[config.mk]
export PLATFORM = ihp-sg13g2
export DESIGN_NAME = control_unit_flat
export DESIGN_NICKNAME = d
export VERILOG_FILES = /design/src/rtl/control_unit_if.sv /design/src/rtl/control_unit.sv /design/src/flat_wrapper.sv
export SDC_FILE = /design/constraint.sdc
export NUM_CORES = 1
export LEC_CHECK = 0
export ABC_CLOCK_PERIOD_IN_PS = 1460
export BUFFER_PORTS_ARGS = -buffer_cell sg13g2_buf_4
export CORE_UTILIZATION = 48
export CTS_CLUSTER_SIZE = 7
export DETAILED_ROUTE_END_ITERATION = 12
export HOLD_SLACK_MARGIN = 0.1
export PLACE_DENSITY = 0.77
export SYNTH_ARGS = -nofsm -noshare
export SYNTH_HDL_FRONTEND = slang
export SYNTH_SLANG_ARGS = --single-unit
[constraint.sdc]
create_clock -name clk -period 1.46 [get_ports clk]
set_input_delay 0.292 -clock clk [delete_from_list [all_inputs] [get_ports clk]]
set_output_delay 0.292 -clock clk [all_outputs]
set_load 0.005 [all_outputs]
[src/rtl/control_unit_if.sv]
// control_unit_if: IR/CON inputs and all datapath
// control strobes driven by the mini-SRC control unit.
interface control_unit_if;
  logic [31:0] ir;
  logic        con_ff;
  logic        PCout;
  logic        Zlowout;
  logic        ZHighout;
  logic        HIout;
  logic        LOout;
  logic        InPortout;
  logic        MDRout;
  logic        Cout;
  logic        PCin;
  logic        IRin;
  logic        MARin;
  logic        MDRin;
  logic        Yin;
  logic        HIin;
  logic        LOin;
  logic        ZHIin;
  logic        ZLOin;
  logic        CONin;
  logic        outportin;
  logic        Gra;
  logic        Grb;
  logic        Grc;
  logic        Rin;
  logic        Rout;
  logic        BAout;
  logic        IncPC;
  logic        Read;
  logic        Write;
  logic [4:0]  operation;
  logic        run;

  modport master (
    input  ir, con_ff,
    output PCout, Zlowout, ZHighout, HIout,
    output LOout, InPortout, MDRout, Cout,
    output PCin, IRin, MARin, MDRin, Yin,
    output HIin, LOin, ZHIin, ZLOin, CONin,
    output outportin,
    output Gra, Grb, Grc, Rin, Rout, BAout,
    output IncPC, Read, Write,
    output operation, run
  );

  modport slave (
    output ir, con_ff,
    input  PCout, Zlowout, ZHighout, HIout,
    input  LOout, InPortout, MDRout, Cout,
    input  PCin, IRin, MARin, MDRin, Yin,
    input  HIin, LOin, ZHIin, ZLOin, CONin,
    input  outportin,
    input  Gra, Grb, Grc, Rin, Rout, BAout,
    input  IncPC, Read, Write,
    input  operation, run
  );
endinterface

[src/rtl/control_unit.sv]
// control_unit: hardwired Moore sequencer for mini-SRC.
// Outputs are registered from the next state and IR.
module control_unit (
  input  logic            clk,
  input  logic            clr,
  input  logic            stop,
  control_unit_if.master  bus
);

  typedef enum logic [3:0] {
    S_RST, S_F0, S_F1, S_F2, S_DEC,
    S_E3, S_E4, S_E5, S_E6, S_E7, S_HALT
  } state_e;

  typedef struct packed {
    logic       PCout;
    logic       Zlowout;
    logic       ZHighout;
    logic       HIout;
    logic       LOout;
    logic       InPortout;
    logic       MDRout;
    logic       Cout;
    logic       PCin;
    logic       IRin;
    logic       MARin;
    logic       MDRin;
    logic       Yin;
    logic       HIin;
    logic       LOin;
    logic       ZHIin;
    logic       ZLOin;
    logic       CONin;
    logic       outportin;
    logic       Gra;
    logic       Grb;
    logic       Grc;
    logic       Rin;
    logic       Rout;
    logic       BAout;
    logic       IncPC;
    logic       Read;
    logic       Write;
    logic [4:0] operation;
    logic       run;
  } ctl_t;

  localparam logic [4:0] OP_ADD = 5'b00011;

  state_e state_q, state_d;
  state_e last;
  state_e fin;
  ctl_t   out_q, out_d;
  logic [4:0] op;
  logic   unused_ir;

  logic c_ld, c_ldi, c_st, c_alu3, c_imm;
  logic c_md, c_alu2, c_br, c_jr, c_jal;
  logic c_in, c_out, c_mfhi, c_mflo;
  logic c_nop, c_halt;

  assign op        = bus.ir[31:27];
  assign unused_ir = ^bus.ir[26:0];

  assign c_ld   = (op == 5'd0);
  assign c_ldi  = (op == 5'd1);
  assign c_st   = (op == 5'd2);
  assign c_alu3 = (op >= 5'd3) && (op <= 5'd11);
  assign c_imm  = (op >= 5'd12) && (op <= 5'd14);
  assign c_md   = (op == 5'd15) || (op == 5'd16);
  assign c_alu2 = (op == 5'd17) || (op == 5'd18);
  assign c_br   = (op == 5'd19);
  assign c_jr   = (op == 5'd20);
  assign c_jal  = (op == 5'd21);
  assign c_in   = (op == 5'd22);
  assign c_out  = (op == 5'd23);
  assign c_mfhi = (op == 5'd24);
  assign c_mflo = (op == 5'd25);
  assign c_nop  = (op == 5'd26) || (op[4:2] == 3'b111);
  assign c_halt = (op == 5'd27);

  assign fin = stop ? S_HALT : S_F0;

  // Final execute step of the decoded class
  always_comb begin
    last = S_DEC;
    unique case (1'b1)
      c_jr | c_in | c_out | c_mfhi | c_mflo:
        last = S_E3;
      c_jal | c_alu2:
        last = S_E4;
      c_alu3 | c_imm | c_ldi:
        last = S_E5;
      c_md | c_br:
        last = S_E6;
      c_ld | c_st:
        last = S_E7;
      default:
        last = S_DEC;
    endcase
  end

  // Next-state sequencing
  always_comb begin
    state_d = state_q;
    unique case (state_q)
      S_RST:  state_d = S_F0;
      S_F0:   state_d = S_F1;
      S_F1:   state_d = S_F2;
      S_F2:   state_d = S_DEC;
      S_DEC:
        if (c_halt)     state_d = S_HALT;
        else if (c_nop) state_d = fin;
        else            state_d = S_E3;
      S_E3:
        state_d = (last == S_E3) ? fin : S_E4;
      S_E4:
        state_d = (last == S_E4) ? fin : S_E5;
      S_E5:
        state_d = (last == S_E5) ? fin : S_E6;
      S_E6:
        state_d = (last == S_E6) ? fin : S_E7;
      S_E7:   state_d = fin;
      S_HALT: state_d = S_HALT;
      default: state_d = S_RST;
    endcase
  end

  // Control word for the state being entered
  always_comb begin
    out_d     = '0;
    out_d.run = (state_d != S_RST) &&
                (state_d != S_HALT);
    unique case (state_d)
      S_F0: begin
        out_d.PCout = 1'b1;
        out_d.MARin = 1'b1;
        out_d.IncPC = 1'b1;
        out_d.ZLOin = 1'b1;
      end
      S_F1: begin
        out_d.Zlowout = 1'b1;
        out_d.PCin    = 1'b1;
        out_d.Read    = 1'b1;
        out_d.MDRin   = 1'b1;
      end
      S_F2: begin
        out_d.MDRout = 1'b1;
        out_d.IRin   = 1'b1;
      end
      S_E3: begin
        unique case (1'b1)
          c_alu3 | c_imm: begin
            out_d.Grb  = 1'b1;
            out_d.Rout = 1'b1;
            out_d.Yin  = 1'b1;
          end
          c_alu2: begin
            out_d.Grb       = 1'b1;
            out_d.Rout      = 1'b1;
            out_d.operation = op;
            out_d.ZLOin     = 1'b1;
          end
          c_md: begin
            out_d.Gra  = 1'b1;
            out_d.Rout = 1'b1;
            out_d.Yin  = 1'b1;
          end
          c_ld | c_ldi | c_st: begin
            out_d.Grb   = 1'b1;
            out_d.BAout = 1'b1;
            out_d.Yin   = 1'b1;
          end
          c_br: begin
            out_d.Gra   = 1'b1;
            out_d.Rout  = 1'b1;
            out_d.CONin = 1'b1;
          end
          c_jr: begin
            out_d.Gra  = 1'b1;
            out_d.Rout = 1'b1;
            out_d.PCin = 1'b1;
          end
          c_jal: begin
            out_d.PCout = 1'b1;
            out_d.Grb   = 1'b1;
            out_d.Rin   = 1'b1;
          end
          c_in: begin
            out_d.InPortout = 1'b1;
            out_d.Gra       = 1'b1;
            out_d.Rin       = 1'b1;
          end
          c_out: begin
            out_d.Gra       = 1'b1;
            out_d.Rout      = 1'b1;
            out_d.outportin = 1'b1;
          end
          c_mfhi: begin
            out_d.HIout = 1'b1;
            out_d.Gra   = 1'b1;
            out_d.Rin   = 1'b1;
          end
          c_mflo: begin
            out_d.LOout = 1'b1;
            out_d.Gra   = 1'b1;
            out_d.Rin   = 1'b1;
          end
          default: ;
        endcase
      end
      S_E4: begin
        unique case (1'b1)
          c_alu3: begin
            out_d.Grc       = 1'b1;
            out_d.Rout      = 1'b1;
            out_d.operation = op;
            out_d.ZLOin     = 1'b1;
          end
          c_alu2: begin
            out_d.Zlowout = 1'b1;
            out_d.Gra     = 1'b1;
            out_d.Rin     = 1'b1;
          end
          c_imm: begin
            out_d.Cout      = 1'b1;
            out_d.operation = op;
            out_d.ZLOin     = 1'b1;
          end
          c_md: begin
            out_d.Grb       = 1'b1;
            out_d.Rout      = 1'b1;
            out_d.operation = op;
            out_d.ZHIin     = 1'b1;
            out_d.ZLOin     = 1'b1;
          end
          c_ld | c_ldi | c_st: begin
            out_d.Cout      = 1'b1;
            out_d.operation = OP_ADD;
            out_d.ZLOin     = 1'b1;
          end
          c_br: begin
            out_d.PCout = 1'b1;
            out_d.Yin   = 1'b1;
          end
          c_jal: begin
            out_d.Gra  = 1'b1;
            out_d.Rout = 1'b1;
            out_d.PCin = 1'b1;
          end
          default: ;
        endcase
      end
      S_E5: begin
        unique case (1'b1)
          c_alu3 | c_imm | c_ldi: begin
            out_d.Zlowout = 1'b1;
            out_d.Gra     = 1'b1;
            out_d.Rin     = 1'b1;
          end
          c_md: begin
            out_d.Zlowout = 1'b1;
            out_d.LOin    = 1'b1;
          end
          c_ld | c_st: begin
            out_d.Zlowout = 1'b1;
            out_d.MARin   = 1'b1;
          end
          c_br: begin
            out_d.Cout      = 1'b1;
            out_d.operation = OP_ADD;
            out_d.ZLOin     = 1'b1;
          end
          default: ;
        endcase
      end
      S_E6: begin
        unique case (1'b1)
          c_md: begin
            out_d.ZHighout = 1'b1;
            out_d.HIin     = 1'b1;
          end
          c_ld: begin
            out_d.Read  = 1'b1;
            out_d.MDRin = 1'b1;
          end
          c_st: begin
            out_d.Gra   = 1'b1;
            out_d.Rout  = 1'b1;
            out_d.MDRin = 1'b1;
          end
          c_br: begin
            out_d.Zlowout = bus.con_ff;
            out_d.PCin    = bus.con_ff;
          end
          default: ;
        endcase
      end
      S_E7: begin
        unique case (1'b1)
          c_ld: begin
            out_d.MDRout = 1'b1;
            out_d.Gra    = 1'b1;
            out_d.Rin    = 1'b1;
          end
          c_st:
            out_d.Write = 1'b1;
          default: ;
        endcase
      end
      default: ;
    endcase
  end

  // State and registered control word
  always_ff @(posedge clk) begin
    if (!clr) begin
      state_q <= S_RST;
      out_q   <= '0;
    end else begin
      state_q <= state_d;
      out_q   <= out_d;
    end
  end

  assign bus.PCout     = out_q.PCout;
  assign bus.Zlowout   = out_q.Zlowout;
  assign bus.ZHighout  = out_q.ZHighout;
  assign bus.HIout     = out_q.HIout;
  assign bus.LOout     = out_q.LOout;
  assign bus.InPortout = out_q.InPortout;
  assign bus.MDRout    = out_q.MDRout;
  assign bus.Cout      = out_q.Cout;
  assign bus.PCin      = out_q.PCin;
  assign bus.IRin      = out_q.IRin;
  assign bus.MARin     = out_q.MARin;
  assign bus.MDRin     = out_q.MDRin;
  assign bus.Yin       = out_q.Yin;
  assign bus.HIin      = out_q.HIin;
  assign bus.LOin      = out_q.LOin;
  assign bus.ZHIin     = out_q.ZHIin;
  assign bus.ZLOin     = out_q.ZLOin;
  assign bus.CONin     = out_q.CONin;
  assign bus.outportin = out_q.outportin;
  assign bus.Gra       = out_q.Gra;
  assign bus.Grb       = out_q.Grb;
  assign bus.Grc       = out_q.Grc;
  assign bus.Rin       = out_q.Rin;
  assign bus.Rout      = out_q.Rout;
  assign bus.BAout     = out_q.BAout;
  assign bus.IncPC     = out_q.IncPC;
  assign bus.Read      = out_q.Read;
  assign bus.Write     = out_q.Write;
  assign bus.operation = out_q.operation;
  assign bus.run       = out_q.run;

endmodule
[src/flat_wrapper.sv]
// flat-port wrapper written by rule: the top's interface ports become plain ports
module control_unit_flat 
  (clk, clr, stop, bus_ir, bus_con_ff, bus_PCout, bus_Zlowout, bus_ZHighout, bus_HIout, bus_LOout, bus_InPortout, bus_MDRout, bus_Cout, bus_PCin, bus_IRin, bus_MARin, bus_MDRin, bus_Yin, bus_HIin, bus_LOin, bus_ZHIin, bus_ZLOin, bus_CONin, bus_outportin, bus_Gra, bus_Grb, bus_Grc, bus_Rin, bus_Rout, bus_BAout, bus_IncPC, bus_Read, bus_Write, bus_operation, bus_run);
  control_unit_if bus_i ();
  input  logic clk;
  input  logic clr;
  input  logic stop;
  input wire logic [$bits(bus_i.ir)-1:0] bus_ir;
  input wire logic [$bits(bus_i.con_ff)-1:0] bus_con_ff;
  output wire logic [$bits(bus_i.PCout)-1:0] bus_PCout;
  output wire logic [$bits(bus_i.Zlowout)-1:0] bus_Zlowout;
  output wire logic [$bits(bus_i.ZHighout)-1:0] bus_ZHighout;
  output wire logic [$bits(bus_i.HIout)-1:0] bus_HIout;
  output wire logic [$bits(bus_i.LOout)-1:0] bus_LOout;
  output wire logic [$bits(bus_i.InPortout)-1:0] bus_InPortout;
  output wire logic [$bits(bus_i.MDRout)-1:0] bus_MDRout;
  output wire logic [$bits(bus_i.Cout)-1:0] bus_Cout;
  output wire logic [$bits(bus_i.PCin)-1:0] bus_PCin;
  output wire logic [$bits(bus_i.IRin)-1:0] bus_IRin;
  output wire logic [$bits(bus_i.MARin)-1:0] bus_MARin;
  output wire logic [$bits(bus_i.MDRin)-1:0] bus_MDRin;
  output wire logic [$bits(bus_i.Yin)-1:0] bus_Yin;
  output wire logic [$bits(bus_i.HIin)-1:0] bus_HIin;
  output wire logic [$bits(bus_i.LOin)-1:0] bus_LOin;
  output wire logic [$bits(bus_i.ZHIin)-1:0] bus_ZHIin;
  output wire logic [$bits(bus_i.ZLOin)-1:0] bus_ZLOin;
  output wire logic [$bits(bus_i.CONin)-1:0] bus_CONin;
  output wire logic [$bits(bus_i.outportin)-1:0] bus_outportin;
  output wire logic [$bits(bus_i.Gra)-1:0] bus_Gra;
  output wire logic [$bits(bus_i.Grb)-1:0] bus_Grb;
  output wire logic [$bits(bus_i.Grc)-1:0] bus_Grc;
  output wire logic [$bits(bus_i.Rin)-1:0] bus_Rin;
  output wire logic [$bits(bus_i.Rout)-1:0] bus_Rout;
  output wire logic [$bits(bus_i.BAout)-1:0] bus_BAout;
  output wire logic [$bits(bus_i.IncPC)-1:0] bus_IncPC;
  output wire logic [$bits(bus_i.Read)-1:0] bus_Read;
  output wire logic [$bits(bus_i.Write)-1:0] bus_Write;
  output wire logic [$bits(bus_i.operation)-1:0] bus_operation;
  output wire logic [$bits(bus_i.run)-1:0] bus_run;
  assign bus_i.ir = bus_ir;
  assign bus_i.con_ff = bus_con_ff;
  assign bus_PCout = bus_i.PCout;
  assign bus_Zlowout = bus_i.Zlowout;
  assign bus_ZHighout = bus_i.ZHighout;
  assign bus_HIout = bus_i.HIout;
  assign bus_LOout = bus_i.LOout;
  assign bus_InPortout = bus_i.InPortout;
  assign bus_MDRout = bus_i.MDRout;
  assign bus_Cout = bus_i.Cout;
  assign bus_PCin = bus_i.PCin;
  assign bus_IRin = bus_i.IRin;
  assign bus_MARin = bus_i.MARin;
  assign bus_MDRin = bus_i.MDRin;
  assign bus_Yin = bus_i.Yin;
  assign bus_HIin = bus_i.HIin;
  assign bus_LOin = bus_i.LOin;
  assign bus_ZHIin = bus_i.ZHIin;
  assign bus_ZLOin = bus_i.ZLOin;
  assign bus_CONin = bus_i.CONin;
  assign bus_outportin = bus_i.outportin;
  assign bus_Gra = bus_i.Gra;
  assign bus_Grb = bus_i.Grb;
  assign bus_Grc = bus_i.Grc;
  assign bus_Rin = bus_i.Rin;
  assign bus_Rout = bus_i.Rout;
  assign bus_BAout = bus_i.BAout;
  assign bus_IncPC = bus_i.IncPC;
  assign bus_Read = bus_i.Read;
  assign bus_Write = bus_i.Write;
  assign bus_operation = bus_i.operation;
  assign bus_run = bus_i.run;
  control_unit u_core (.clk(clk), .clr(clr), .stop(stop), .bus(bus_i));
endmodule
Word level (Yosys, flattened, before mapping). Cells that the tools add are included.

Memory bits (read-only): 0. Memories kept: 0. Bits in latches: 0. Register bits after elaboration: 37. Output and inout bits: 34. Input bits: 36. Memory bits (writable): 0.

Shift operators: 0. Reduce and logical (&&, ||, !) cells: 26. Multiplexer cells: 56. Order comparisons: 4. Div/mod/pow operators: 0. $mul: 0. Equal/unequal tests: 39. $add $sub $neg: 0. Bitwise logic cells: 11.

Operators by type and width (count): $eq 5x5->1 const B (12); $pmux 4 s11 (1); $eq 4x3->1 const B (10); $mux 1 (29); $mux 4 (7); $eq 4x4->1 const B (6); $pmux 4 s5 (1); $eq 4x2->1 const B (4); $pmux 1 s4 (4); $pmux 5 s3 (1); $pmux 1 s2 (7); $reduce_or 3->1 (4); $reduce_or 4->1 (3); $or 1x1->1 (11); $le 5x4->1 const B (2); $pmux 5 s2 (1); $reduce_and 2->1 (5); $eq 4x1->1 const B (2); $reduce_or 7->1 (1); $pmux 1 s3 (2); $reduce_or 2->1 (3); $reduce_or 6->1 (1); $eq 5x1->1 const B (1); $eq 5x2->1 const B (1); 13 further kinds (17).

Longest topological paths before layout. Gate-level depths: netlist of the first run.

Depth after elaboration: 11. Depth in mapped cells: 10. Gate-level depth less buffers: 7.

Worst setup path after synthesis of the first run. Ideal clock, no wire load.

Path kind: input to register. Start point: input bus_ir[28]. End point: register u_core.out_q (netlist bit u_core.bus.PCout). Data arrival time: 1.309 ns. Library setup time: 0.130 ns. Cell stages on the path: 7. Slack: 0.022 ns. Cells stage by stage: buf_8 -> and2_2 -> nand4_1 -> and3_2 -> or4_1 -> or4_1 -> o21ai_1.

Word-level cells in the longest chain between the ends: 11.

Ends and longest elaborated chain: start: declaration (line flat_wrapper.sv:8) `input wire logic [$bits(bus_i.ir)-1:0] bus_ir;`; parallel branches: the longest is 10 deep, another holds $ge 5x2->1; $pmux 1 s3 (*) (line control_unit.sv:134) `unique case (state_d)`; end signal: assignment (line control_unit.sv:322) `out_q <= out_d;`; end: declaration (line control_unit.sv:53) `ctl_t out_q, out_d;`.

Every way passes the cells marked *. A chain may end at the register's enable or synchronous reset.

Final worst setup path of the first run.
Start point: register u_core.state_q[2]. End point: register u_core.out_q (netlist bit u_core.bus.Zlowout).

Word-level cells in the longest chain between the ends: 4.

Ends and longest elaborated chain: start: declaration (line control_unit.sv:50) `state_e state_q, state_d;`; start signal: assignment (line control_unit.sv:321) `state_q <= state_d;`; $eq 4x4->1, or another cell as far along (line control_unit.sv:106) `unique case (state_q)`; $pmux 4 s11 (*) (line control_unit.sv:106); $eq 4x4->1, or another cell as far along (line control_unit.sv:134); $pmux 1 s4 (*) (line control_unit.sv:134).

Every way passes the cells marked *; elsewhere a longest branch is shown, timed or not.

==> run summary, run 1 <==
STATUS
-------------------------------------------------------------------------------------------------
Status .............................................................................    completed

CTS
-------------------------------------------------------------------------------------------------
Clk Tree Root Cell ................................................................. sg13g2_buf_4
Total clock sinks ..................................................................           37
Post-CTS Hold Fix Bufs .............................................................            0
Clock tree from TritonCTS ..........................................................        built
Number of buffers created by CTS ...................................................            9
Worst-path clk slew ................................................................      0.04 ns
Clock Latency Late Sink ............................................................      0.22 ns
Clock tree buffer depth ............................................................            2
CTS H-tree depth ...................................................................            3

FLOORPLANNING
-------------------------------------------------------------------------------------------------
Starting density of the core .......................................................        0.494
Chip height ........................................................................       128 um
Std cell rows ......................................................................           24
Count of pins on the block boundary ................................................           70
Number of tap cells inserted .......................................................            0
Core area ..........................................................................     8360 um2
Die extent in x ....................................................................       128 um
Overall die area ...................................................................    16300 um2

ROUTING
-------------------------------------------------------------------------------------------------
Pre-antenna DRT Iters ..............................................................            4
Mean number of vias per cell .......................................................         5.66
Number of design-rule violations left by the first detailed-router iteration .......          252
Number of nets still failing antenna checks after routing ..........................            0
Vias after detailed routing ........................................................         2462
DRC violations left ................................................................            0
Wire length reported by the detailed router ........................................      9.21 mm
Routed WL per cell .................................................................      21.2 um

CRITICAL PATH
-------------------------------------------------------------------------------------------------
Endpoint of the most critical register-to-register path ............................ u_core.bus.Zlowout$_SDFF_PN0_
Register-to-register setup slack ...................................................      0.09 ns
Worst setup EP type ................................................................         flop
Data required, critical path .......................................................      1.54 ns
Sort of element at the start of the critical path ..................................         flop
Maximum fanout encountered on the critical timing path .............................            7
Worst setup path end ............................................................... u_core.bus.Zlowout$_SDFF_PN0_
Type of the setup path with the least slack ........................................ flop to flop
Worst R2R Start .................................................................... u_core.state_q[2]$_SDFF_PN0_
Cell count of the worst reg-to-reg path ............................................            9
Arrival time of the worst setup path ...............................................      1.45 ns
Crit path launch ................................................................... u_core.state_q[2]$_SDFF_PN0_

SYNTHESIS
-------------------------------------------------------------------------------------------------
Synth area leader .................................................................. sg13g2_dfrbpq_1
Synthesis Warnings .................................................................            1
Instance count of the mapped netlist ...............................................          290
Simple-gate share of the synthesized area ..........................................        0.315
Seq cells post-synth ...............................................................           37
Combinational family with the most area after synthesis ............................ simple AND/OR/NAND/NOR gates
Synthesized cell area ..............................................................     4130 um2
Sequential-to-total area share from yosys stat .....................................        0.439
Top FF cell, synth ................................................................. sg13g2_dfrbpq_1
Multiplexer fraction of the synthesized cell area ..................................       0.0132
Post-synth top area share ..........................................................        0.439
Top cell types by occurrence after synthesis ....................................... sg13g2_dfrbpq_1, sg13g2_o21ai_1, sg13g2_nor2_1
Number of distinct library cell variants in the gate-level netlist after synthesis .           34
Compound-Gate Fraction of Synth Area ...............................................        0.158
Synthesized area per cell ..........................................................     14.2 um2
Post-synthesis share of cell area spent on xor and xnor gates ......................      0.00352
Top cells by area, synth ........................................................... sg13g2_dfrbpq_1, sg13g2_o21ai_1, sg13g2_nor2_1

GLOBAL ROUTING
-------------------------------------------------------------------------------------------------
Maximum number of pins on one net before global-route repair .......................            9
Antenna violations before repair ...................................................            0
Via count of the first global-routing pass .........................................         2386
First-pass GRT wire length .........................................................      14.3 mm
Total routing usage reported by global routing .....................................       0.0785
Overflow after GRT .................................................................            0

WORST HOLD PATH
-------------------------------------------------------------------------------------------------
Class of the worst hold path ....................................................... input port to flop

TIMING
-------------------------------------------------------------------------------------------------
Max-Slew Margin vs Limit ...........................................................        0.868
Final setup violating endpoints ....................................................            0
Max-fanout violation count .........................................................            0
Setup skew after layout ............................................................   0.00265 ns
Slew at the pin closest to its max-slew limit ......................................     0.331 ns
Share of the cycle needed by the critical path after routing .......................        0.937
Post-layout min period .............................................................      1.37 ns
Worst hold slack across all endpoints ..............................................     0.244 ns
Count of pins over their slew limit ................................................            0
Hold Fails Final Rpt ...............................................................            0
Upper clock frequency limit ........................................................      731 MHz

FINAL LAYOUT
-------------------------------------------------------------------------------------------------
Area Overhead vs Synth .............................................................        34.9%
Number of nets in the final layout .................................................          470
Antenna diode count ................................................................            0
Share of post-route cells with drive strength above 1 ..............................        0.179
Final cell utilization of the core .................................................        0.666
Number of flip-flops in the largest register .......................................            5

PWR
-------------------------------------------------------------------------------------------------
Power Density ......................................................................   438 nW/um2
Standby leakage power ..............................................................     0.200 uW
Peak supply drop ...................................................................      5.95 mV

PLACED DESIGN
-------------------------------------------------------------------------------------------------
IO Port Bufs .......................................................................           42
Weighted congestion reported at the end of routability-driven placement ............        0.519
Detailed placer's ending HPWL ......................................................      7.37 mm

JOB
-------------------------------------------------------------------------------------------------
Count of max-cap constraint violations .............................................            0

power breakdown:
| part | switching (uW) | internal [uW] |
|---|---|---|
| logic | 264 | 215 |
| clock network | 217 | 232 |
| registers | 32.1 | 1480 |
| total | 513 | 1920 |
cells in the final DEF, fill, tap and decap left out, drive strengths merged, types with 4 or more instances in the layout:
cell / synthesis / routed
buf: 20 / 126
o21ai: 37 / 37
tiehi: 1 / 37
dfrbpq: 37 / 37
nor2: 32 / 32
nand2: 25 / 25
inv: 16 / 19
nand3: 16 / 16
a21oi: 16 / 16
and2: 12 / 12
nor3: 11 / 11
nand2b: 11 / 11
nand4: 9 / 9
nor2b: 9 / 9
or2: 7 / 7
a22oi: 7 / 7
a21o: 4 / 4
nor4: 4 / 4
critical path, cell delays in order, from the launching register on:
cell             delay, ns
sg13g2_dfrbpq_2       0.22
sg13g2_nor2b_2        0.16
sg13g2_buf_8          0.11
sg13g2_nand3_1        0.09
sg13g2_o21ai_1        0.10
sg13g2_and3_1         0.15
sg13g2_or4_1          0.11
sg13g2_nand3_1        0.09
sg13g2_buf_4          0.11
sg13g2_o21ai_1        0.10
per-stage QoR:
stage	TNS [ns]	area, um2	power, uW	std cells	worst slack, ns
finish	0	5570	2440	435	0.0922
global route	-0.00141	5570	2540	435	-0.00141
CTS	0	5500	2420	433	0.00321
detailed placement	-0.686	5350	1970	421	-0.0849
global placement	-0.682	5350	1960	421	-0.0818
floorplan	0	4390	1770	326	0.0217
area by class of cell:
cell class | count | area [um2]
Timing Repair Buffer | 117 | 1190
Clock buffer | 9 | 131
Tie cell | 37 | 269
Clock inverter | 3 | 16.3
Inverter | 16 | 90.7
Fill cell | 466 | 2790
Multi-Input combinational cell | 216 | 2050
Sequential cell | 37 | 1820
cells by family after synthesis:
family | count (synthesis)
AO/OA/AOI/OAI | 67
XOR/XNOR | 1
buffers and inverters | 36
flip-flops | 37
multiplexers | 3
other | 1
AND/OR/NAND/NOR | 145
metal layers:
metal / vias to the layer above / part of all wire / GRT usage / wire (um)
Metal1: 1274 / - / - / -
Metal2: 1065 / 0.50 / 0.201 / 4580
Metal3: 121 / 0.43 / 0.120 / 3930
Metal4: 2 / 0.076 / 0.00353 / 696
Metal5: - / 0.00011 / 0 / 1
what timing repair did:
action                     CTS  global route
setup buffers                0             2
setup endpoints to repair    0            16
gates resized for setup      0            12
worst min path at each step:
stage / startpoint / endpoint / slack [ns] / depth (start not counted)
6_report: clr / u_core.bus.run$_SDFF_PN0_ / 0.24 / 3
5_1_grt: clr / u_core.bus.run$_SDFF_PN0_ / 0.22 / 3
4_1_cts: clr / u_core.bus.run$_SDFF_PN0_ / 0.23 / 3
3_5_place_dp: u_core.state_q[1]$_SDFF_PN0_ / u_core.bus.run$_SDFF_PN0_ / 0.46 / 3
3_3_place_gp: u_core.state_q[1]$_SDFF_PN0_ / u_core.bus.run$_SDFF_PN0_ / 0.46 / 3
2_1_floorplan: u_core.state_q[1]$_SDFF_PN0_ / u_core.bus.IRin$_SDFF_PN0_ / 0.35 / 2
Note: power is estimated with default switching activity, not from simulation.
==> inputs of run 2 (changes only) <==
- CORE_UTILIZATION: 48 -> 38
- PLACE_DENSITY: 0.77 -> unset
==> run 2 against run 1 <==
  * Non-clock buffer count up 12
  * Die area is 19% higher
  * Core utilization shrank 13 points
  * Total power is 0.76% higher
  * Design area up 1.6%
  * Clock-buffer cell count unchanged
  * Critical endpoint is now u_core.bus.Gra$_SDFF_PN0_
==> run summary, run 2 (same netlist as run 1, synthesis figures left out) <==
STATUS
-------------------------------------------------------------------------------------------
Status .......................................................................    completed

FLOORPLANNING
-------------------------------------------------------------------------------------------
Starting density of the core .................................................        0.390   -0.104
Chip height ..................................................................       139 um   +9.0%
Std cell rows ................................................................           27   +13%
Die extent in x ..............................................................       139 um   +9.0%
Overall die area .............................................................    19400 um2   +19%
Core area ....................................................................    10600 um2   +27%
Count of pins on the block boundary ..........................................           70   unchanged
Number of tap cells inserted .................................................            0   unchanged

TIMING
-------------------------------------------------------------------------------------------
Share of the cycle needed by the critical path after routing .................        0.983   +0.0461
Post-layout min period .......................................................      1.44 ns   +0.0673 ns
Hold Fails Final Rpt .........................................................            0   unchanged
Max-Slew Margin vs Limit .....................................................        0.910   +0.0417
Count of pins over their slew limit ..........................................            0   unchanged
Max-fanout violation count ...................................................            0   unchanged
Final setup violating endpoints ..............................................            0   unchanged
Slew at the pin closest to its max-slew limit ................................     0.227 ns   -0.105 ns
Upper clock frequency limit ..................................................      697 MHz   -4.7%
Setup skew after layout ......................................................   0.00581 ns   +0.00316 ns
Worst hold slack across all endpoints ........................................     0.234 ns   -0.0104 ns

WORST HOLD PATH
-------------------------------------------------------------------------------------------
Cells on Worst Hold Path .....................................................            3   unchanged
Endpoint of the worst hold-timing path ....................................... u_core.bus.run$_SDFF_PN0_
Worst min-delay path startpoint ..............................................          clr
Class of the worst hold path ................................................. input port to flop

PLACED DESIGN
-------------------------------------------------------------------------------------------
Placement Cell Area ..........................................................     5430 um2   +1.5%
IO Port Bufs .................................................................           42   unchanged
Weighted congestion reported at the end of routability-driven placement ......        0.487   -6.2%
Cells after DPL ..............................................................          429   +1.9%
Detailed placer's ending HPWL ................................................      7.90 mm   +7.2%

CTS
-------------------------------------------------------------------------------------------
Clock tree from TritonCTS ....................................................        built
Clock Latency Late Sink ......................................................      0.23 ns   about the same
CTS H-tree depth .............................................................            3   unchanged
Clk Tree Root Cell ........................................................... sg13g2_buf_4
Total clock sinks ............................................................           37   unchanged
Clock tree buffer depth ......................................................            2   unchanged
Number of buffers created by CTS .............................................            9   unchanged
Worst-path clk slew ..........................................................      0.04 ns   about the same

PWR
-------------------------------------------------------------------------------------------
Power Density ................................................................   434 nW/um2   -0.86%
Standby leakage power ........................................................     0.334 uW   +67%
Power Total ..................................................................      2450 uW   +0.76%
Peak supply drop .............................................................      3.78 mV   -37%

FINAL LAYOUT
-------------------------------------------------------------------------------------------
Final cell utilization of the core ...........................................        0.535   -0.131
Finished Layout Cells ........................................................          447   +2.8%
Area Overhead vs Synth .......................................................        37.1%
Share of post-route cells with drive strength above 1 ........................        0.174   -0.00481
Number of filler instances in the final layout ...............................          634   +36%
Most frequent standard cell in the layout excluding fill and tap cells ....... sg13g2_buf_1
Commonest cells after routing, fill and taps aside ........................... sg13g2_buf_1, sg13g2_buf_4, sg13g2_o21ai_1, sg13g2_tiehi, sg13g2_dfrbpq_1
Non-Filler Cell Area, Final ..................................................     5660 um2   +1.6%
Antenna diode count ..........................................................            0   unchanged
Number of nets in the final layout ...........................................          482   +2.6%
Number of flip-flops in the largest register .................................            5   unchanged

CRITICAL PATH
-------------------------------------------------------------------------------------------
Crit-path cells .............................................................. buf_4 -> and2_1 -> a221oi_1 -> buf_1 -> o21ai_1 -> nand4_1 -> a21oi_1 -> nand3_1 -> buf_4 -> o21ai_1
Worst R2R Start .............................................................. u_core.state_q[3]$_SDFF_PN0_
Cell count of the worst reg-to-reg path ......................................            9   unchanged
Sort of element at the start of the critical path ............................   input port
Worst setup EP type ..........................................................         flop
Top Family by Delay on Critical Path ......................................... compound AO/OA/AOI/OAI gates
Critical path buffer and inverter count ......................................            3   +1
Endpoint of the most critical register-to-register path ...................... u_core.bus.Gra$_SDFF_PN0_
Type of the setup path with the least slack .................................. input port to flop
Data required, critical path .................................................      1.55 ns   about the same
Worst-path cell with the longest stage delay ................................. sg13g2_a21oi_1
Slowest Stage Delay on Critical Path .........................................      0.18 ns   -0.04 ns
Arrival time of the worst setup path .........................................      1.53 ns   +0.08 ns
Maximum fanout encountered on the critical timing path .......................            8   +1
Register-to-register setup slack .............................................      0.07 ns   -0.02 ns

ROUTING
-------------------------------------------------------------------------------------------
Number of nets still failing antenna checks after routing ....................            0   unchanged
Routed WL per cell ...........................................................      21.7 um   +2.5%
Mean number of vias per cell .................................................         5.58   -1.4%
Pre-antenna DRT Iters ........................................................            4   unchanged
DRC violations left ..........................................................            0   unchanged
Wire length reported by the detailed router ..................................      9.70 mm   +5.3%
Vias after detailed routing ..................................................         2495   +1.3%
Number of design-rule violations left by the first detailed-router iteration .          145   -42%

JOB
-------------------------------------------------------------------------------------------
Count of max-cap constraint violations .......................................            0   unchanged

GLOBAL ROUTING
-------------------------------------------------------------------------------------------
Overflow after GRT ...........................................................            0   unchanged
Via count of the first global-routing pass ...................................         2543   +6.6%
Total routing usage reported by global routing ...............................       0.0710   -0.00753
Maximum number of pins on one net before global-route repair .................            9   unchanged
Antenna violations before repair .............................................            0   unchanged
First-pass GRT wire length ...................................................      15.6 mm   +9.1%

## run 2: cell count changes in the layout (fill, tap and decap cells not counted), sizes merged
| cell | change |
|---|---|
| buf | +12 |
## run 2: worst reg2reg max path: stages (launching register included)
cell,delay [ns]
sg13g2_dfrbpq_1,0.26
sg13g2_nand2b_1,0.13
sg13g2_buf_1,0.10
sg13g2_nor3_1,0.04
sg13g2_o21ai_1,0.05
sg13g2_nand4_1,0.15
sg13g2_a21oi_1,0.18
sg13g2_nand3_1,0.12
sg13g2_buf_4,0.12
sg13g2_o21ai_1,0.11
## run 2: layout make-up
type / instances / area [um2] / area share
Clock inverter: 3 / 16.3 / 0.00289
Timing Repair Buffer: 129 / 1290 / 0.227
Inverter: 16 / 90.7 / 0.0160
Clock buffer: 9 / 131 / 0.0231
Sequential cell: 37 / 1820 / 0.321
Multi-Input combinational cell: 216 / 2050 / 0.362
Tie cell: 37 / 269 / 0.0475
## run 2: worst max path at each step
stage	start	to	slack, ns	cells after the start
2_1_floorplan	bus_ir[28]	u_core.bus.PCout$_SDFF_PN0_	0.02	7
3_3_place_gp	bus_ir[30]	u_core.bus.Gra$_SDFF_PN0_	-0.14	10
3_5_place_dp	bus_ir[29]	u_core.bus.Gra$_SDFF_PN0_	-0.15	10
6_report	bus_ir[29]	u_core.bus.Gra$_SDFF_PN0_	0.02	10
4_1_cts	u_core.state_q[1]$_SDFF_PN0_	u_core.bus.Gra$_SDFF_PN0_	0.04	8
5_1_grt	bus_ir[29]	u_core.bus.Gra$_SDFF_PN0_	-0.01	10
## run 2: power breakdown
group | switching (uW) | internal (uW)
sequential | 33.8 | 1480
combinational | 265 | 221
clock | 227 | 232
total | 526 | 1930
## run 2: what timing repair did
item	CTS	global route
hold buffers	0	0
resized for setup	1	10
setup endpoints to repair	1	14
pin swaps	0	2
gates cloned	0	0
setup buffers	0	6
## run 2: per-layer routing
layer	vias up	track usage	routed length, um
Metal5	-	0	24
Metal3	98	0.106	4180
Metal2	1088	0.183	4890
Metal4	5	0.00482	605
Metal1	1304	-	-
## run 2: per-stage QoR
stage               TNS, ns  worst slack, ns
global placement      -1.18           -0.140
global route        -0.0138          -0.0137
detailed placement    -1.32           -0.154
floorplan                 0           0.0217
finish                    0           0.0248
CTS                       0           0.0440
==> inputs of run 3 (changes only) <==
- ABC_AREA: unset -> 1
==> run 3 against run 2 <==
  * The run now ends with setup timing unresolved
  * Die area fell by 4.8%
  * Design area rose by 6.9%
  * Synthesized area fell by 6.4%
  * First-iteration DRC count rose by 33%
  * Fmax fell by 1.8%
  * Flip-flop and latch count did not move
  * Synthesized cell count fell by 0.34%
  * Cell count rose by 11%
  * Sequential power fell by 3%
  * Largest power group unchanged
==> run summary, run 3 <==
STATUS
-------------------------------------------------------------------------------------------------
Status ............................................................................. finished with violations
Failing checks ..................................................................... setup timing

TIMING
-------------------------------------------------------------------------------------------------
Max-Slew Margin vs Limit ...........................................................        0.915   +0.00500
Final WS setup .....................................................................  -0.00172 ns   -0.0266 ns
Post-layout min period .............................................................      1.46 ns   +0.0266 ns
Count of pins over their slew limit ................................................            0   unchanged
Upper clock frequency limit ........................................................      684 MHz   -1.8%
Unrepaired setup endpoints after global routing ....................................          yes
Max-fanout violation count .........................................................            0   unchanged
Final setup violating endpoints ....................................................            1   +1
Share of the cycle needed by the critical path after routing .......................         1.00   +0.0182
Hold Fails Final Rpt ...............................................................            0   unchanged
Slew at the pin closest to its max-slew limit ......................................     0.214 ns   -0.0125 ns
Setup skew after layout ............................................................   0.00976 ns   +0.00395 ns

SYNTHESIS
-------------------------------------------------------------------------------------------------
Synthesized cell area ..............................................................     3860 um2   -6.4%
Sequential-to-total area share from yosys stat .....................................        0.469   +0.0299
Instance count of the mapped netlist ...............................................          289   -0.34%
Synth area leader .................................................................. sg13g2_dfrbpq_1
Most instantiated library cell after synthesis ..................................... sg13g2_nor2_1
Post-synth top area share ..........................................................        0.469   +0.0299
Synthesis Warnings .................................................................            1   unchanged
Number of distinct library cell variants in the gate-level netlist after synthesis .           24   -29%
Top cell types by occurrence after synthesis ....................................... sg13g2_nor2_1, sg13g2_nand2_1, sg13g2_dfrbpq_1
Top FF cell, synth ................................................................. sg13g2_dfrbpq_1
Seq cells post-synth ...............................................................           37   unchanged
Synthesized area per cell ..........................................................     13.4 um2   -6.0%
Top cells by area, synth ........................................................... sg13g2_dfrbpq_1, sg13g2_nor2_1, sg13g2_nand2_1

CTS
-------------------------------------------------------------------------------------------------
Post-CTS Hold Fix Bufs .............................................................            0   unchanged
Clk Tree Root Cell ................................................................. sg13g2_buf_4
Number of buffers created by CTS ...................................................            9   unchanged
CTS H-tree depth ...................................................................            3   unchanged
Worst-path clk slew ................................................................      0.04 ns   about the same
Total clock sinks ..................................................................           37   unchanged
Clock tree buffer depth ............................................................            2   unchanged
Clock Latency Late Sink ............................................................      0.22 ns   about the same
Clock tree from TritonCTS ..........................................................        built

GLOBAL ROUTING
-------------------------------------------------------------------------------------------------
Overflow after GRT .................................................................            0   unchanged
Antenna violations before repair ...................................................            0   unchanged
Via count of the first global-routing pass .........................................         2233   -12%
Maximum number of pins on one net before global-route repair .......................            9   unchanged
Total routing usage reported by global routing .....................................       0.0635   -0.00752
First-pass GRT wire length .........................................................      13.0 mm   -16%

CRITICAL PATH
-------------------------------------------------------------------------------------------------
Endpoint of the most critical register-to-register path ............................ u_core.bus.MDRin$_SDFF_PN0_
Data required, critical path .......................................................      1.54 ns   about the same
Register-to-register setup slack ...................................................      0.03 ns   -0.04 ns
Type of the setup path with the least slack ........................................ input port to flop
Worst R2R Start .................................................................... u_core.state_q[2]$_SDFF_PN0_
Worst setup EP type ................................................................         flop
Arrival time of the worst setup path ...............................................      1.54 ns   about the same
Maximum fanout encountered on the critical timing path .............................            8   unchanged
Cell count of the worst reg-to-reg path ............................................           13   +4
Sort of element at the start of the critical path ..................................   input port

FINAL LAYOUT
-------------------------------------------------------------------------------------------------
Most frequent standard cell in the layout excluding fill and tap cells ............. sg13g2_buf_1
Number of nets in the final layout .................................................          529   +9.8%
Commonest cells after routing, fill and taps aside ................................. sg13g2_buf_1, sg13g2_buf_4, sg13g2_nor2_1
Antenna diode count ................................................................            0   unchanged
Number of flip-flops in the largest register .......................................            5   unchanged
Share of post-route cells with drive strength above 1 ..............................        0.271   +0.0968
Non-Filler Cell Area, Final ........................................................     6050 um2   +6.9%
Area Overhead vs Synth .............................................................        56.5%

PLACED DESIGN
-------------------------------------------------------------------------------------------------
Placement Cell Area ................................................................     5340 um2   -1.7%
IO Port Bufs .......................................................................           42   unchanged
Pre-CTS setup slack ................................................................    -0.235 ns   -0.0809 ns
Weighted congestion reported at the end of routability-driven placement ............        0.476   -2.2%
Detailed placer's ending HPWL ......................................................      6.67 mm   -16%

WORST HOLD PATH
-------------------------------------------------------------------------------------------------
Worst min-delay path startpoint ....................................................          clr
Endpoint of the worst hold-timing path ............................................. u_core.bus.MDRin$_SDFF_PN0_
Class of the worst hold path ....................................................... input port to flop
Cells on Worst Hold Path ...........................................................            3   unchanged

FLOORPLANNING
-------------------------------------------------------------------------------------------------
Chip height ........................................................................       136 um   -2.4%
Die extent in x ....................................................................       136 um   -2.4%
Number of tap cells inserted .......................................................            0   unchanged
Std cell rows ......................................................................           26   -3.7%
Count of pins on the block boundary ................................................           70   unchanged
Core area ..........................................................................     9860 um2   -6.8%
Starting density of the core .......................................................        0.392   +0.00189
Overall die area ...................................................................    18500 um2   -4.8%

PWR
-------------------------------------------------------------------------------------------------
Power Density ......................................................................   395 nW/um2   -8.9%
Standby leakage power ..............................................................     0.272 uW   -19%
Peak supply drop ...................................................................      4.82 mV   +28%

JOB
-------------------------------------------------------------------------------------------------
Count of max-cap constraint violations .............................................            0   unchanged

ROUTING
-------------------------------------------------------------------------------------------------
Wire length reported by the detailed router ........................................      9.15 mm   -5.7%
Vias after detailed routing ........................................................         2485   -0.40%
Routed WL per cell .................................................................      18.5 um   -15%
Number of nets still failing antenna checks after routing ..........................            0   unchanged
Mean number of vias per cell .......................................................         5.03   -9.9%
Pre-antenna DRT Iters ..............................................................            4   unchanged
DRC violations left ................................................................            0   unchanged
Number of design-rule violations left by the first detailed-router iteration .......          193   +33%

## run 3: cell types whose count changed after synthesis, moves of 7 or more
| cell | previous run | this run |
|---|---|---|
| sg13g2_buf_1 | 12 | 2 |
| sg13g2_and2_1 | 11 | 0 |
| sg13g2_nor2_1 | 31 | 59 |
| sg13g2_nand2_1 | 23 | 44 |
| sg13g2_nand2b_1 | 11 | 1 |
| sg13g2_inv_1 | 15 | 35 |
| sg13g2_nor2_2 | 1 | 8 |
| sg13g2_nand2_2 | 2 | 10 |
| sg13g2_nand4_1 | 9 | 1 |
| sg13g2_a21oi_1 | 16 | 24 |
| sg13g2_or2_1 | 7 | 0 |
| sg13g2_o21ai_1 | 37 | 9 |
## run 3: timing repair
action	CTS	global route
setup endpoints to repair	1	25
gates resized for setup	0	60
pin swaps	1	28
setup buffers	0	32
## run 3: logic make-up after synthesis
kind of cell,Yosys count,share of synthesized area
AND/OR/NAND/NOR,168,0.362
buffers and inverters,45,0.0732
flip-flops,37,0.469
other,1,0.00188
AO/OA/AOI/OAI,38,0.0934
## run 3: layer usage
metal   GRT usage  share of wire  vias up  routed length, um
Metal5          0              0        -                  0
Metal4          0          0.066        0                608
Metal1          -              -     1316                  -
Metal2      0.169           0.55     1076               5040
Metal3     0.0939           0.38       93               3500
## run 3: how the worst max path moves through the flow
stage               start                          end  cells after the start
3_3_place_gp   bus_ir[27]  u_core.bus.MARin$_SDFF_PN0_                     15
6_report       bus_ir[28]  u_core.bus.MDRin$_SDFF_PN0_                     14
3_5_place_dp   bus_ir[28]  u_core.bus.MARin$_SDFF_PN0_                     14
5_1_grt        bus_ir[28]  u_core.bus.MARin$_SDFF_PN0_                     15
4_1_cts        bus_ir[28]  u_core.bus.MARin$_SDFF_PN0_                     14
2_1_floorplan  bus_ir[30]  u_core.bus.MDRin$_SDFF_PN0_                     13
## run 3: layout make-up
type | count | area [um2]
clock inverters | 3 | 16.3
fillers | 544 | 3810
inverters | 42 | 265
multi-input cells | 206 | 1930
clock buffers | 9 | 131
flip-flops and latches | 37 | 1820
repair buffers | 160 | 1620
tie cells | 37 | 269
## run 3: worst max-delay path, stage by stage
cell and delay, ns:
sg13g2_buf_8 0.07, sg13g2_inv_2 0.04, sg13g2_nand3_1 0.13, sg13g2_inv_2 0.07, sg13g2_nand2_2 0.07, sg13g2_nand3_1 0.09
sg13g2_nand2_1 0.07, sg13g2_nor2_1 0.07, sg13g2_nand2_1 0.07, sg13g2_nor2_2 0.10, sg13g2_nand2_2 0.10, sg13g2_nor3_2 0.16
sg13g2_inv_2 0.10, sg13g2_o21ai_1 0.10
## run 3: power breakdown
group / internal, uW / switching [uW]
registers: 1450 / 18.2
clock network: 232 / 228
logic: 219 / 240
total: 1900 / 486
## run 3: stage by stage
step / cells / utilization / TNS [ns] / hold slack, ns / power (uW)
5_1_grt: 494 / 0.614 / -0.679 / 0.284 / 2510
3_5_place_dp: 451 / 0.542 / -3.20 / 0.367 / 1850
6_report: 494 / 0.614 / -0.00172 / 0.319 / 2390
4_1_cts: 463 / 0.556 / 0 / 0.283 / 2320
2_1_floorplan: 325 / - / 0 / 0.324 / 1660
3_3_place_gp: 451 / 0.542 / -2.80 / 0.361 / 1840
